<file path="src/rtl/radio_module.sv">
// Radio front-end: generates the radio/MCU clocks, double-registers the
// 2-bit I/Q samples of both radios and serialises each 8-bit frame MSB
// first onto DATA_OUT, with a SYNC strobe on the first bit of every frame
// and a frame-counter heartbeat on MISC.
module radio_module #(
  parameter int CLK3_DIV = 2,
  parameter int HB_LOG2  = 4
) (
  input  logic       SYS_CLK,
  input  logic       RST_N,
  input  logic [1:0] R0_I,
  input  logic [1:0] R0_Q,
  input  logic [1:0] R1_I,
  input  logic [1:0] R1_Q,
  output logic       DATA_OUT,
  output logic       SYNC,
  output logic       MISC,
  output logic       CLK_OUT1,
  output logic       CLK_OUT2,
  output logic       CLK_OUT3
);

  // Half period of CLK_OUT3 in SYS_CLK cycles, and its counter width.
  localparam int HALF3 = CLK3_DIV / 2;
  localparam int C3W   = (HALF3 > 1) ? $clog2(HALF3) : 1;
  localparam logic [C3W-1:0] C3_LAST = C3W'(HALF3 - 1);

  logic [2:0]         bit_cnt;
  logic               frame_end;
  logic [7:0]         in_q1;
  logic [7:0]         in_q2;
  logic [7:0]         shreg;
  logic [HB_LOG2-1:0] frame_cnt;
  logic [C3W-1:0]     div3_cnt;
  logic               clk3;
  logic               radio_clk;

  // RST_N release is expected to be aligned to SYS_CLK by the board
  // reset logic, so it drives the async clears directly.

  // Last bit slot of the frame: reload point for the shifter.
  assign frame_end = (bit_cnt == 3'd7);

  // Free-running bit slot counter, wraps 7 -> 0.
  always_ff @(posedge SYS_CLK or negedge RST_N) begin
    if (!RST_N) bit_cnt <= '0;
    else        bit_cnt <= bit_cnt + 3'd1;
  end

  // Two-flop capture of the radio samples, packed in frame bit order.
  always_ff @(posedge SYS_CLK or negedge RST_N) begin
    if (!RST_N) begin
      in_q1 <= '0;
      in_q2 <= '0;
    end else begin
      in_q1 <= {R0_I, R0_Q, R1_I, R1_Q};
      in_q2 <= in_q1;
    end
  end

  // Frame shifter: load at the frame boundary, otherwise shift out MSB first.
  always_ff @(posedge SYS_CLK or negedge RST_N) begin
    if (!RST_N)         shreg <= '0;
    else if (frame_end) shreg <= in_q2;
    else                shreg <= {shreg[6:0], 1'b0};
  end

  // SYNC marks the cycle in which DATA_OUT carries the frame MSB.
  always_ff @(posedge SYS_CLK or negedge RST_N) begin
    if (!RST_N) SYNC <= 1'b0;
    else        SYNC <= frame_end;
  end

  // Radio clock tracks the post-edge bit_cnt[2]: it rises on the 3->4 edge,
  // so the radios update well before the capture at bit_cnt==7.
  always_ff @(posedge SYS_CLK or negedge RST_N) begin
    if (!RST_N) radio_clk <= 1'b0;
    else        radio_clk <= bit_cnt[1] & bit_cnt[0] ? ~bit_cnt[2] : bit_cnt[2];
  end

  // Frame counter for the heartbeat; wraps freely.
  always_ff @(posedge SYS_CLK or negedge RST_N) begin
    if (!RST_N)         frame_cnt <= '0;
    else if (frame_end) frame_cnt <= frame_cnt + 1'b1;
  end

  // Heartbeat register: follows the frame counter MSB after each increment.
  always_ff @(posedge SYS_CLK or negedge RST_N) begin
    if (!RST_N)         MISC <= 1'b0;
    else if (frame_end) MISC <= frame_cnt_next_msb(frame_cnt);
  end

  // MCU clock divider: toggle each time the half-period counter wraps.
  always_ff @(posedge SYS_CLK or negedge RST_N) begin
    if (!RST_N) begin
      div3_cnt <= '0;
      clk3     <= 1'b0;
    end else if (div3_cnt == C3_LAST) begin
      div3_cnt <= '0;
      clk3     <= ~clk3;
    end else begin
      div3_cnt <= div3_cnt + 1'b1;
    end
  end

  // MSB of the frame counter after it increments.
  function automatic logic frame_cnt_next_msb(input logic [HB_LOG2-1:0] cnt);
    logic [HB_LOG2-1:0] nxt;
    nxt = cnt + 1'b1;
    return nxt[HB_LOG2-1];
  endfunction

  assign DATA_OUT = shreg[7];
  assign CLK_OUT1 = radio_clk;
  assign CLK_OUT2 = radio_clk;
  assign CLK_OUT3 = clk3;

endmodule

</file>
<file path="config.mk">
export PLATFORM = asap7
export DESIGN_NAME = radio_module
export DESIGN_NICKNAME = d
export VERILOG_FILES = /design/src/rtl/radio_module.sv
export SDC_FILE = /design/constraint.sdc
export NUM_CORES = 1
export LEC_CHECK = 0
export BUFFER_PORTS_ARGS = -buffer_cell BUFx3_ASAP7_75t_R
export CORE_MARGIN = 1
export CORE_UTILIZATION = 45
export CORNER = BC
export DETAILED_ROUTE_END_ITERATION = 10
export GPL_ROUTABILITY_DRIVEN = 0
export PLACE_DENSITY_LB_ADDON = 0.08
export RECOVER_POWER = 100
export SYNTH_ARGS = -nofsm -noshare
export SYNTH_HDL_FRONTEND = slang
export SYNTH_SLANG_ARGS = --single-unit
</file>
<file path="constraint.sdc">
# times in ps, capacitances in fF
create_clock -name SYS_CLK -period 170 [get_ports SYS_CLK]
set_input_delay 0 -clock SYS_CLK [delete_from_list [all_inputs] [get_ports SYS_CLK]]
set_output_delay 0 -clock SYS_CLK [all_outputs]
set_load 2 [all_outputs]
</file>
==> flow_metrics.tcl, run 1 <==
set metrics [dict create \
    run_status "complete, no violations" \
    swShare 0.235 \
    dieHeight_um 8.02 \
    syn_avg_cell_area_sq_um 0.214 \
    grt_pass1_wl_um 403 \
    seq_power_share 0.470 \
    drive_gt1_frac 0.446 \
    fmax_ghz 6.51 \
    final-hold-violation-count 0 \
    placed_cell_area_sq_um 20.3 \
    clockBufferDepth 2 \
    grt_pass1_vias 986 \
    grt_use_total 0.0497 \
    cp-end-kind "flip-flop" \
    syn-cell-area_sq_um 16.3 \
    fin_nets 175 \
    reg2reg_from "bit_cnt[1]" \
    tightest_slew_ps 104 \
    cts_made_buffers 5 \
    initial_core_util 0.484 \
    synth_seq_cells 33 \
    viasPerCell 4.44 \
    ys_warn_count 1 \
    p_leak_nw 10.0 \
    power.density_nw_per_um2 21200 \
    setup_ws_ps 16.3 \
    stdcell_count 208 \
    hpwl_um 144 \
    final_antenna_net_count 0 \
    slew_viol_final 0 \
    dr.pass1.iters 2 \
    switching_power_mw 0.117 \
    p_total_mw 0.497 \
    holdCritStartpoint "R1_Q[1]" \
    routedWlPerCell_um 1.04 \
    rsz0062_at_grt "false" \
    grt_max_degree 34 \
    vias 923 \
    placedCellCount 165 \
    final_util 0.698 \
    wl_um 216 \
    dp_slack_ps 18.4 \
    drc 0 \
    crit_arrival_ps 177 \
    startpoint_type "flip-flop" \
    num_antenna_cells 0 \
    ios 16 \
    cts_setup_buffers 0 \
    setup_viol 0 \
    clkLatencyLatePin_ps 36 \
    fp.dieW_um 8.02 \
    synthCells 76 \
    synth.most_common_cell "DFFASRHQNx1" \
    cts-root-buf "BUFx2" \
    synthToLayoutAreaGrowth_pct 44.2 \
    peakVddDrop_uv 6030 \
    synth_area_leaders "DFFASRHQNx1 (77%), AOI21x1 (5.0%), AND2x2 (4.3%)" \
    core_area_sq_um 33.7 \
    p_int_mw 0.381 \
    rows 21 \
    endpoint "frame_cnt[3]" \
    die_area_sq_um 64.3 \
    whs_ps 7.56 \
    yosysTopAreaCellShare 0.767 \
    fin_skew_ps 2.53 \
    io_buffer_count 15 \
    grt_overflow 0 \
    async_flop_share 1.00 \
    design_area_sq_um 23.5 \
    seq_area_frac_synth 0.767 \
    yosysTopAreaCell "DFFASRHQNx1" \
    clkPwrFrac 0.452 \
    setup_tns_ps 0 \
    yosysUniqueCellTypes 17 \
    cts_tree "built" \
    cts_max_level 2 \
    fin_crit_sh 0.904 \
    worstSetupPathType "reg2reg" \
    crit_start "bit_cnt[1]" \
    min_path_type "in2reg" \
    power_frac_comb 0.079 \
    min_period_ps 154 \
    cp_max_fo 10 \
    maxCapViolations 0 \
    clkSlewWorstSetupHoldPaths_ps 21 \
    r2r_slack_ps 16 \
    synthFlopType "DFFASRHQNx1" \
    ff2ff_path_depth 4 \
    synth.top_cells.by_count "DFFASRHQNx1 (33), INVx1 (13), AND2x2 (8), AOI21x1 (7)" \
    clkSinkCount 33 \
    drt_iter0_drc 41 \
    required_ps 193 \
    max-slew-margin-rel 0.674 \
    r2r-end "frame_cnt[3]" \
]
how the worst min path moves through the flow:
stage	end	cells after the start
after detailed placement	in_q1[4]	1
after CTS	in_q1[1]	3
after global placement	in_q1[7]	1
after floorplan	CLK_OUT3	0
final	in_q1[1]	5
after global routing	in_q1[0]	5
flip-flops by register name, summed over array words and instances (netlist names):
| register | cells |
|---|---|
| in_q1 | 8 |
| shreg | 8 |
| in_q2 | 8 |
| CLK_OUT3 | 1 |
| frame_cnt | 4 |
| SYNC | 1 |
| bit_cnt | 3 |
power groups by stage:
| stage | clock network [mW] | logic, mW | registers, mW |
|---|---|---|---|
| floorplan | 0 | 0.0104 | 0.240 |
| global placement | 0 | 0.0227 | 0.240 |
| detailed placement | 0 | 0.0232 | 0.240 |
| CTS | 0.228 | 0.0399 | 0.234 |
| global route | 0.237 | 0.0414 | 0.234 |
| finish | 0.225 | 0.0391 | 0.234 |
layer usage:
| metal | vias to the layer above | global-route usage | wire [um] |
|---|---|---|---|
| M4 | 13 | 0.0239 | 13 |
| M3 | 35 | 0.109 | 115 |
| M5 | 0 | 0.0263 | 12 |
| M2 | 508 | 0.0845 | 74 |
| M7 | - | 0 | 0 |
| M6 | 0 | 0 | 0 |
| M1 | 367 | - | - |
kinds of logic (layout without fill, tap and decap cells):
family,count (synthesis),after routing,synth area share
xor+xnor,4,4,0.0403
flops,33,33,0.767
other cells,1,33,0.00268
buf+inv,16,74,0.0519
simple gates,13,13,0.0742
compound gates,9,9,0.0635
cell type report:
type	count	area [sq um]
sequential	33	12.5
fill	191	10.2
timing repair buffer	52	3.86
multi-input combinational	26	2.90
tie	33	1.44
tap	42	1.22
clock buffer	8	0.948
inverter	14	0.612
layout by cell type, fill, tap and decap left out:
master,count
XNOR2x1,1
INVx1,14
XOR2x2,2
BUFx8,2
AND2x2,8
OR3x4,1
DFFASRHQNx1,33
XNOR2x2,1
OR4x1,1
BUFx2,56
OAI21x1,1
AOI21x1,7
TIEHIx1,33
OA21x2,1
OR3x2,1
BUFx6f,1
NOR2x1,2
BUFx12,1
worst max-delay path, cell delays in order (launching register included):
cell and delay, ps:
DFFASRHQNx1 49, OR3x2 31, BUFx6f 18, OR4x1 31
XNOR2x1 10
repair_timing:
| action | 4_1_cts | 5_1_grt |
|---|---|---|
| hold buffers | 34 | 1 |
| endpoints found under the hold margin | 41 | 2 |
| gates resized for setup | 0 | 0 |
Note: power is estimated with default switching activity, not from simulation.
==> run 2: changes to the inputs <==
--- a/config.mk
+++ b/config.mk
@@ -9,8 +9,10 @@
 export CORE_MARGIN = 1
 export CORE_UTILIZATION = 45
 export CORNER = BC
+export CTS_CLUSTER_DIAMETER = 15
 export DETAILED_ROUTE_END_ITERATION = 10
 export GPL_ROUTABILITY_DRIVEN = 0
+export MAX_ROUTING_LAYER = M5
 export PLACE_DENSITY_LB_ADDON = 0.08
 export RECOVER_POWER = 100
 export SYNTH_ARGS = -nofsm -noshare
==> run 2 against run 1 <==
Net effect: sequential power hardly changed; first-iteration DRC count is 76% lower; combinational power hardly changed; clock skew is 0.12 ps higher; critical path depth stayed put; clock-buffer cell count stayed put; clock power hardly changed; final area stayed put.
==> flow_metrics.tcl, run 2 (synthesized netlist as in run 1, its figures left out) <==
set metrics [dict create \
    layout_commonest_cell "BUFx2" \
    crit_arrival_ps 177 \
    grt_pass1_vias 970 \
    grt_use_total 0.0644 \
    wl_um 220 \
    run_status "complete, no violations" \
    final_antenna_net_count 0 \
    cts_tree "built" \
    initial_core_util 0.484 \
    maxCapViolations 0 \
    largest_registers "in_q1 x8, in_q2 x8, shreg x8" \
    cts_max_level 2 \
    dieHeight_um 8.02 \
    grt_pass1_wl_um 399 \
    drive_gt1_frac 0.446 \
    clkSinkCount 33 \
    clockBufferDepth 2 \
    fin_skew_ps 2.65 \
    design_area_sq_um 23.5 \
    fmax_ghz 6.50 \
    cp_top_family "simple AND/OR/NAND/NOR gates" \
    final_util 0.698 \
    routedWlPerCell_um 1.06 \
    dr.pass1.iters 2 \
    clkSlewWorstSetupHoldPaths_ps 22 \
    cp-end-kind "flip-flop" \
    rsz0062_at_grt "false" \
    setup_ws_ps 16.2 \
    hpwl_um 144 \
    max-slew-margin-rel 0.677 \
    required_ps 193 \
    rows 21 \
    dp_slack_ps 18.1 \
    setup_viol 0 \
    fin_nets 175 \
    tightest_slew_ps 103 \
    cts_made_buffers 5 \
    worstSetupPathType "reg2reg" \
    final_cell_mix "BUFx2 (56), DFFASRHQNx1 (33), TIEHIx1 (33)" \
    cts_resized 0 \
    reg2reg_from "bit_cnt[1]" \
    drt_iter0_drc 10 \
    cp_max_fo 10 \
    fin_crit_sh 0.905 \
    setup_tns_ps 0 \
    cts-root-buf "BUFx2" \
    slew_viol_final 0 \
    core_area_sq_um 33.7 \
    final-hold-violation-count 0 \
    r2r-end "frame_cnt[3]" \
    cp_slowest_stage_delay_ps 49 \
    endpoint "frame_cnt[3]" \
    viasPerCell 4.40 \
    min_period_ps 154 \
    power.density_nw_per_um2 21200 \
    synthToLayoutAreaGrowth_pct 44.2 \
    whs_ps 7.76 \
    r2r_slack_ps 16 \
    drc 0 \
    fp.dieW_um 8.02 \
    crit_chain "OR3x2 -> BUFx6f -> OR4x1 -> XNOR2x1" \
    p_leak_nw 10.0 \
    crit_cells 4 \
    peakVddDrop_uv 5920 \
    io_buffer_count 15 \
    startpoint_type "flip-flop" \
    ios 16 \
    placed_cell_area_sq_um 20.3 \
    crit_start "bit_cnt[1]" \
    grt_overflow 0 \
    slowest_stage "DFFASRHQNx1" \
    ff2ff_path_depth 4 \
    die_area_sq_um 64.3 \
    vias 916 \
    grt_max_degree 34 \
    min_path_type "in2reg" \
    cp.buffers_inverters 1 \
    clkLatencyLatePin_ps 36 \
    num_antenna_cells 0 \
]
[run 2: cell counts in the layout (fill, tap and decap cells not counted)]
No cell type changed its count.
[run 2: through the flow]
step           std cells  power [mW]
2_1_floorplan        108       0.250
3_3_place_gp         165       0.263
3_5_place_dp         165       0.263
4_1_cts              207       0.502
5_1_grt              208       0.512
6_report             208       0.498
[run 2: area by class of cell]
type / instances / area, sq um
Clock buffer: 8 / 0.948
Fill cell: 185 / 10.2
Inverter: 14 / 0.612
Multi-Input combinational cell: 26 / 2.90
Sequential cell: 33 / 12.5
Tap cell: 42 / 1.22
Tie cell: 33 / 1.44
Timing Repair Buffer: 52 / 3.86
[run 2: how the worst min path moves through the flow]
stage | endpoint | slack, ps | cells after the start | from
2_1_floorplan | CLK_OUT3 | -17 | 0 | RST_N
3_3_place_gp | in_q1[7] | 0.2 | 1 | R0_I[1]
3_5_place_dp | in_q1[4] | 0.2 | 1 | R0_Q[0]
4_1_cts | in_q1[1] | 0.9 | 3 | RST_N
5_1_grt | in_q1[1] | 5 | 5 | R1_Q[1]
6_report | in_q1[0] | 8 | 5 | R1_Q[0]
[run 2: per-layer routing]
| layer | vias up | GRT usage | routed length (um) |
|---|---|---|---|
| M7 | - | - | 0 |
| M4 | 13 | 0.0214 | 12 |
| M3 | 30 | 0.111 | 125 |
| M5 | 0 | 0.0217 | 7 |
| M6 | 0 | - | 0 |
| M2 | 506 | 0.0870 | 73 |
| M1 | 367 | - | - |
[run 2: timing repair]
item                      CTS  global route
setup buffers               0             0
hold endpoints to repair   41             1
hold buffers               34             1
[run 2: power by group]
| group | leakage (nW) | total [mW] | switching (mW) | internal [mW] |
|---|---|---|---|---|
| clock network | 0.750 | 0.225 | 0.0936 | 0.132 |
| registers | 3.89 | 0.234 | 0.00375 | 0.230 |
| logic | 5.41 | 0.0391 | 0.0200 | 0.0191 |
| total | 10.0 | 0.498 | 0.117 | 0.381 |
[run 2: worst reg2reg max path: stages, from the launching register on]
cell and delay, ps:
DFFASRHQNx1 49, OR3x2 31, BUFx6f 18, OR4x1 32
XNOR2x1 10
==> run 3: changes to the inputs <==
--- a/config.mk
+++ b/config.mk
@@ -5,7 +5,7 @@
 export SDC_FILE = /design/constraint.sdc
 export NUM_CORES = 1
 export LEC_CHECK = 0
-export BUFFER_PORTS_ARGS = -buffer_cell BUFx3_ASAP7_75t_R
+export BUFFER_PORTS_ARGS = -buffer_cell BUFx4_ASAP7_75t_R
 export CORE_MARGIN = 1
 export CORE_UTILIZATION = 45
 export CORNER = BC
@@ -15,6 +15,7 @@
 export MAX_ROUTING_LAYER = M5
 export PLACE_DENSITY_LB_ADDON = 0.08
 export RECOVER_POWER = 100
+export SLEW_MARGIN = 10
 export SYNTH_ARGS = -nofsm -noshare
 export SYNTH_HDL_FRONTEND = slang
 export SYNTH_SLANG_ARGS = --single-unit
==> run 3 against run 2 <==
Net effect: wire length shrank 0.45%; critical path depth is the same; worst setup slack lost 1.7 ps; non-clock buffer count shrank 1; largest cell class unchanged; maximum frequency shrank 1.1%; combinational power grew 6.6%; core utilization grew 1.1 points.
==> flow_metrics.tcl, run 3 (synthesized netlist as in run 1, its figures left out) <==
set metrics [dict create \
    run_status "complete, no violations" \
    clkSinkCount 33 \
    dr.pass1.iters 4 \
    hpwl_um 129 \
    rsz0062_at_grt "false" \
    final-hold-violation-count 0 \
    required_ps 193 \
    drc 0 \
    cp_max_fo 10 \
    rows 21 \
    dieHeight_um 8.02 \
    viasPerCell 4.43 \
    fp.dieW_um 8.02 \
    grt_max_degree 34 \
    whs_ps 3.58 \
    fin_crit_sh 0.914 \
    startpoint_type "flip-flop" \
    core_area_sq_um 33.7 \
    power.density_nw_per_um2 21000 \
    ios 16 \
    worstSetupPathType "reg2reg" \
    final_cell_mix "BUFx2 (40), DFFASRHQNx1 (33), TIEHIx1 (33)" \
    fin_skew_ps 2.90 \
    vias 917 \
    layout_commonest_cell "BUFx2" \
    cts_setup_buffers 0 \
    fmax_ghz 6.43 \
    cts_tree "built" \
    grt_pass1_wl_um 409 \
    grt_pass1_vias 1002 \
    final_antenna_net_count 0 \
    cp-end-kind "flip-flop" \
    cts_resized 0 \
    setup_ws_ps 14.5 \
    tightest_slew_ps 105 \
    grt_use_total 0.0680 \
    max-slew-margin-rel 0.671 \
    grt_overflow 0 \
    min_path_type "in2async" \
    initial_core_util 0.484 \
    r2r_slack_ps 15 \
    setup_viol 0 \
    wl_um 219 \
    routedWlPerCell_um 1.06 \
    slew_viol_final 0 \
    clockBufferDepth 2 \
    largest_registers "in_q1 x8, in_q2 x8, shreg x8" \
    drive_gt1_frac 0.442 \
    cts-root-buf "BUFx2" \
    die_area_sq_um 64.3 \
    clkLatencyLatePin_ps 37 \
    p_leak_nw 10.6 \
    drt_iter0_drc 8 \
    io_buffer_count 15 \
    num_antenna_cells 0 \
    min_period_ps 155 \
    cts_max_level 2 \
    dp_slack_ps 17.5 \
    setup_tns_ps 0 \
    clkSlewWorstSetupHoldPaths_ps 22 \
    maxCapViolations 0 \
    fin_nets 174 \
    crit_arrival_ps 179 \
    hold_buffers 34 \
    cts_made_buffers 5 \
    synthToLayoutAreaGrowth_pct 46.4 \
    peakVddDrop_uv 5670 \
]
[run 3: cell count changes in the layout (fill, tap and decap cells not counted)]
cell   change
BUFx2     -16
BUFx4     +15
[run 3: per-layer routing]
metal / track usage / routed length (um) / vias to the layer above / share of wire
M7: - / 0 / - / 0
M6: - / 0 / 0 / 0
M5: 0.0382 / 13 / 0 / 0.059
M4: 0.0251 / 13 / 15 / 0.059
M3: 0.0980 / 109 / 32 / 0.50
M2: 0.0986 / 82 / 505 / 0.37
M1: - / - / 365 / -
[run 3: area by class of cell]
type | count | area, sq um
Timing Repair Buffer | 51 | 4.23
Sequential cell | 33 | 12.5
Fill cell | 167 | 9.81
Tap cell | 42 | 1.22
Multi-Input combinational cell | 26 | 2.90
Tie cell | 33 | 1.44
Clock buffer | 8 | 0.948
Inverter | 14 | 0.612
[run 3: stage by stage]
stage / util / power, mW / std cells / cell area (sq um)
finish: 0.709 / 0.501 / 207 / 23.9
global route: 0.709 / 0.519 / 207 / 23.9
CTS: 0.710 / 0.504 / 207 / 23.9
detailed placement: 0.608 / 0.264 / 165 / 20.5
global placement: 0.608 / 0.264 / 165 / 20.5
floorplan: - / 0.250 / 108 / 17.7
[run 3: where the power goes]
group | leakage (nW) | internal (mW) | total (mW) | switching (mW)
Combinational | 5.94 | 0.0218 | 0.0417 | 0.0199
Sequential | 3.89 | 0.230 | 0.233 | 0.00359
Clock | 0.750 | 0.132 | 0.226 | 0.0944
[run 3: path summary, 6_finish.rpt]
check / from / end / cells past startpoint
setup / recovery: bit_cnt[1] / frame_cnt[3] / 4
hold / removal: RST_N / in_q1[1] / 3
setup reg to reg: bit_cnt[1] / frame_cnt[3] / 4
hold reg to reg: in_q1[3] / in_q2[3] / 1
max in group asynchronous: RST_N / shreg[6] / 3
min in group SYS_CLK: R1_Q[1] / in_q1[1] / 5
[run 3: worst max-delay path, cell delays in order (launching register included)]
cell,delay [ps]
DFFASRHQNx1,50
OR3x2,31
BUFx6f,18
OR4x1,31
XNOR2x1,10
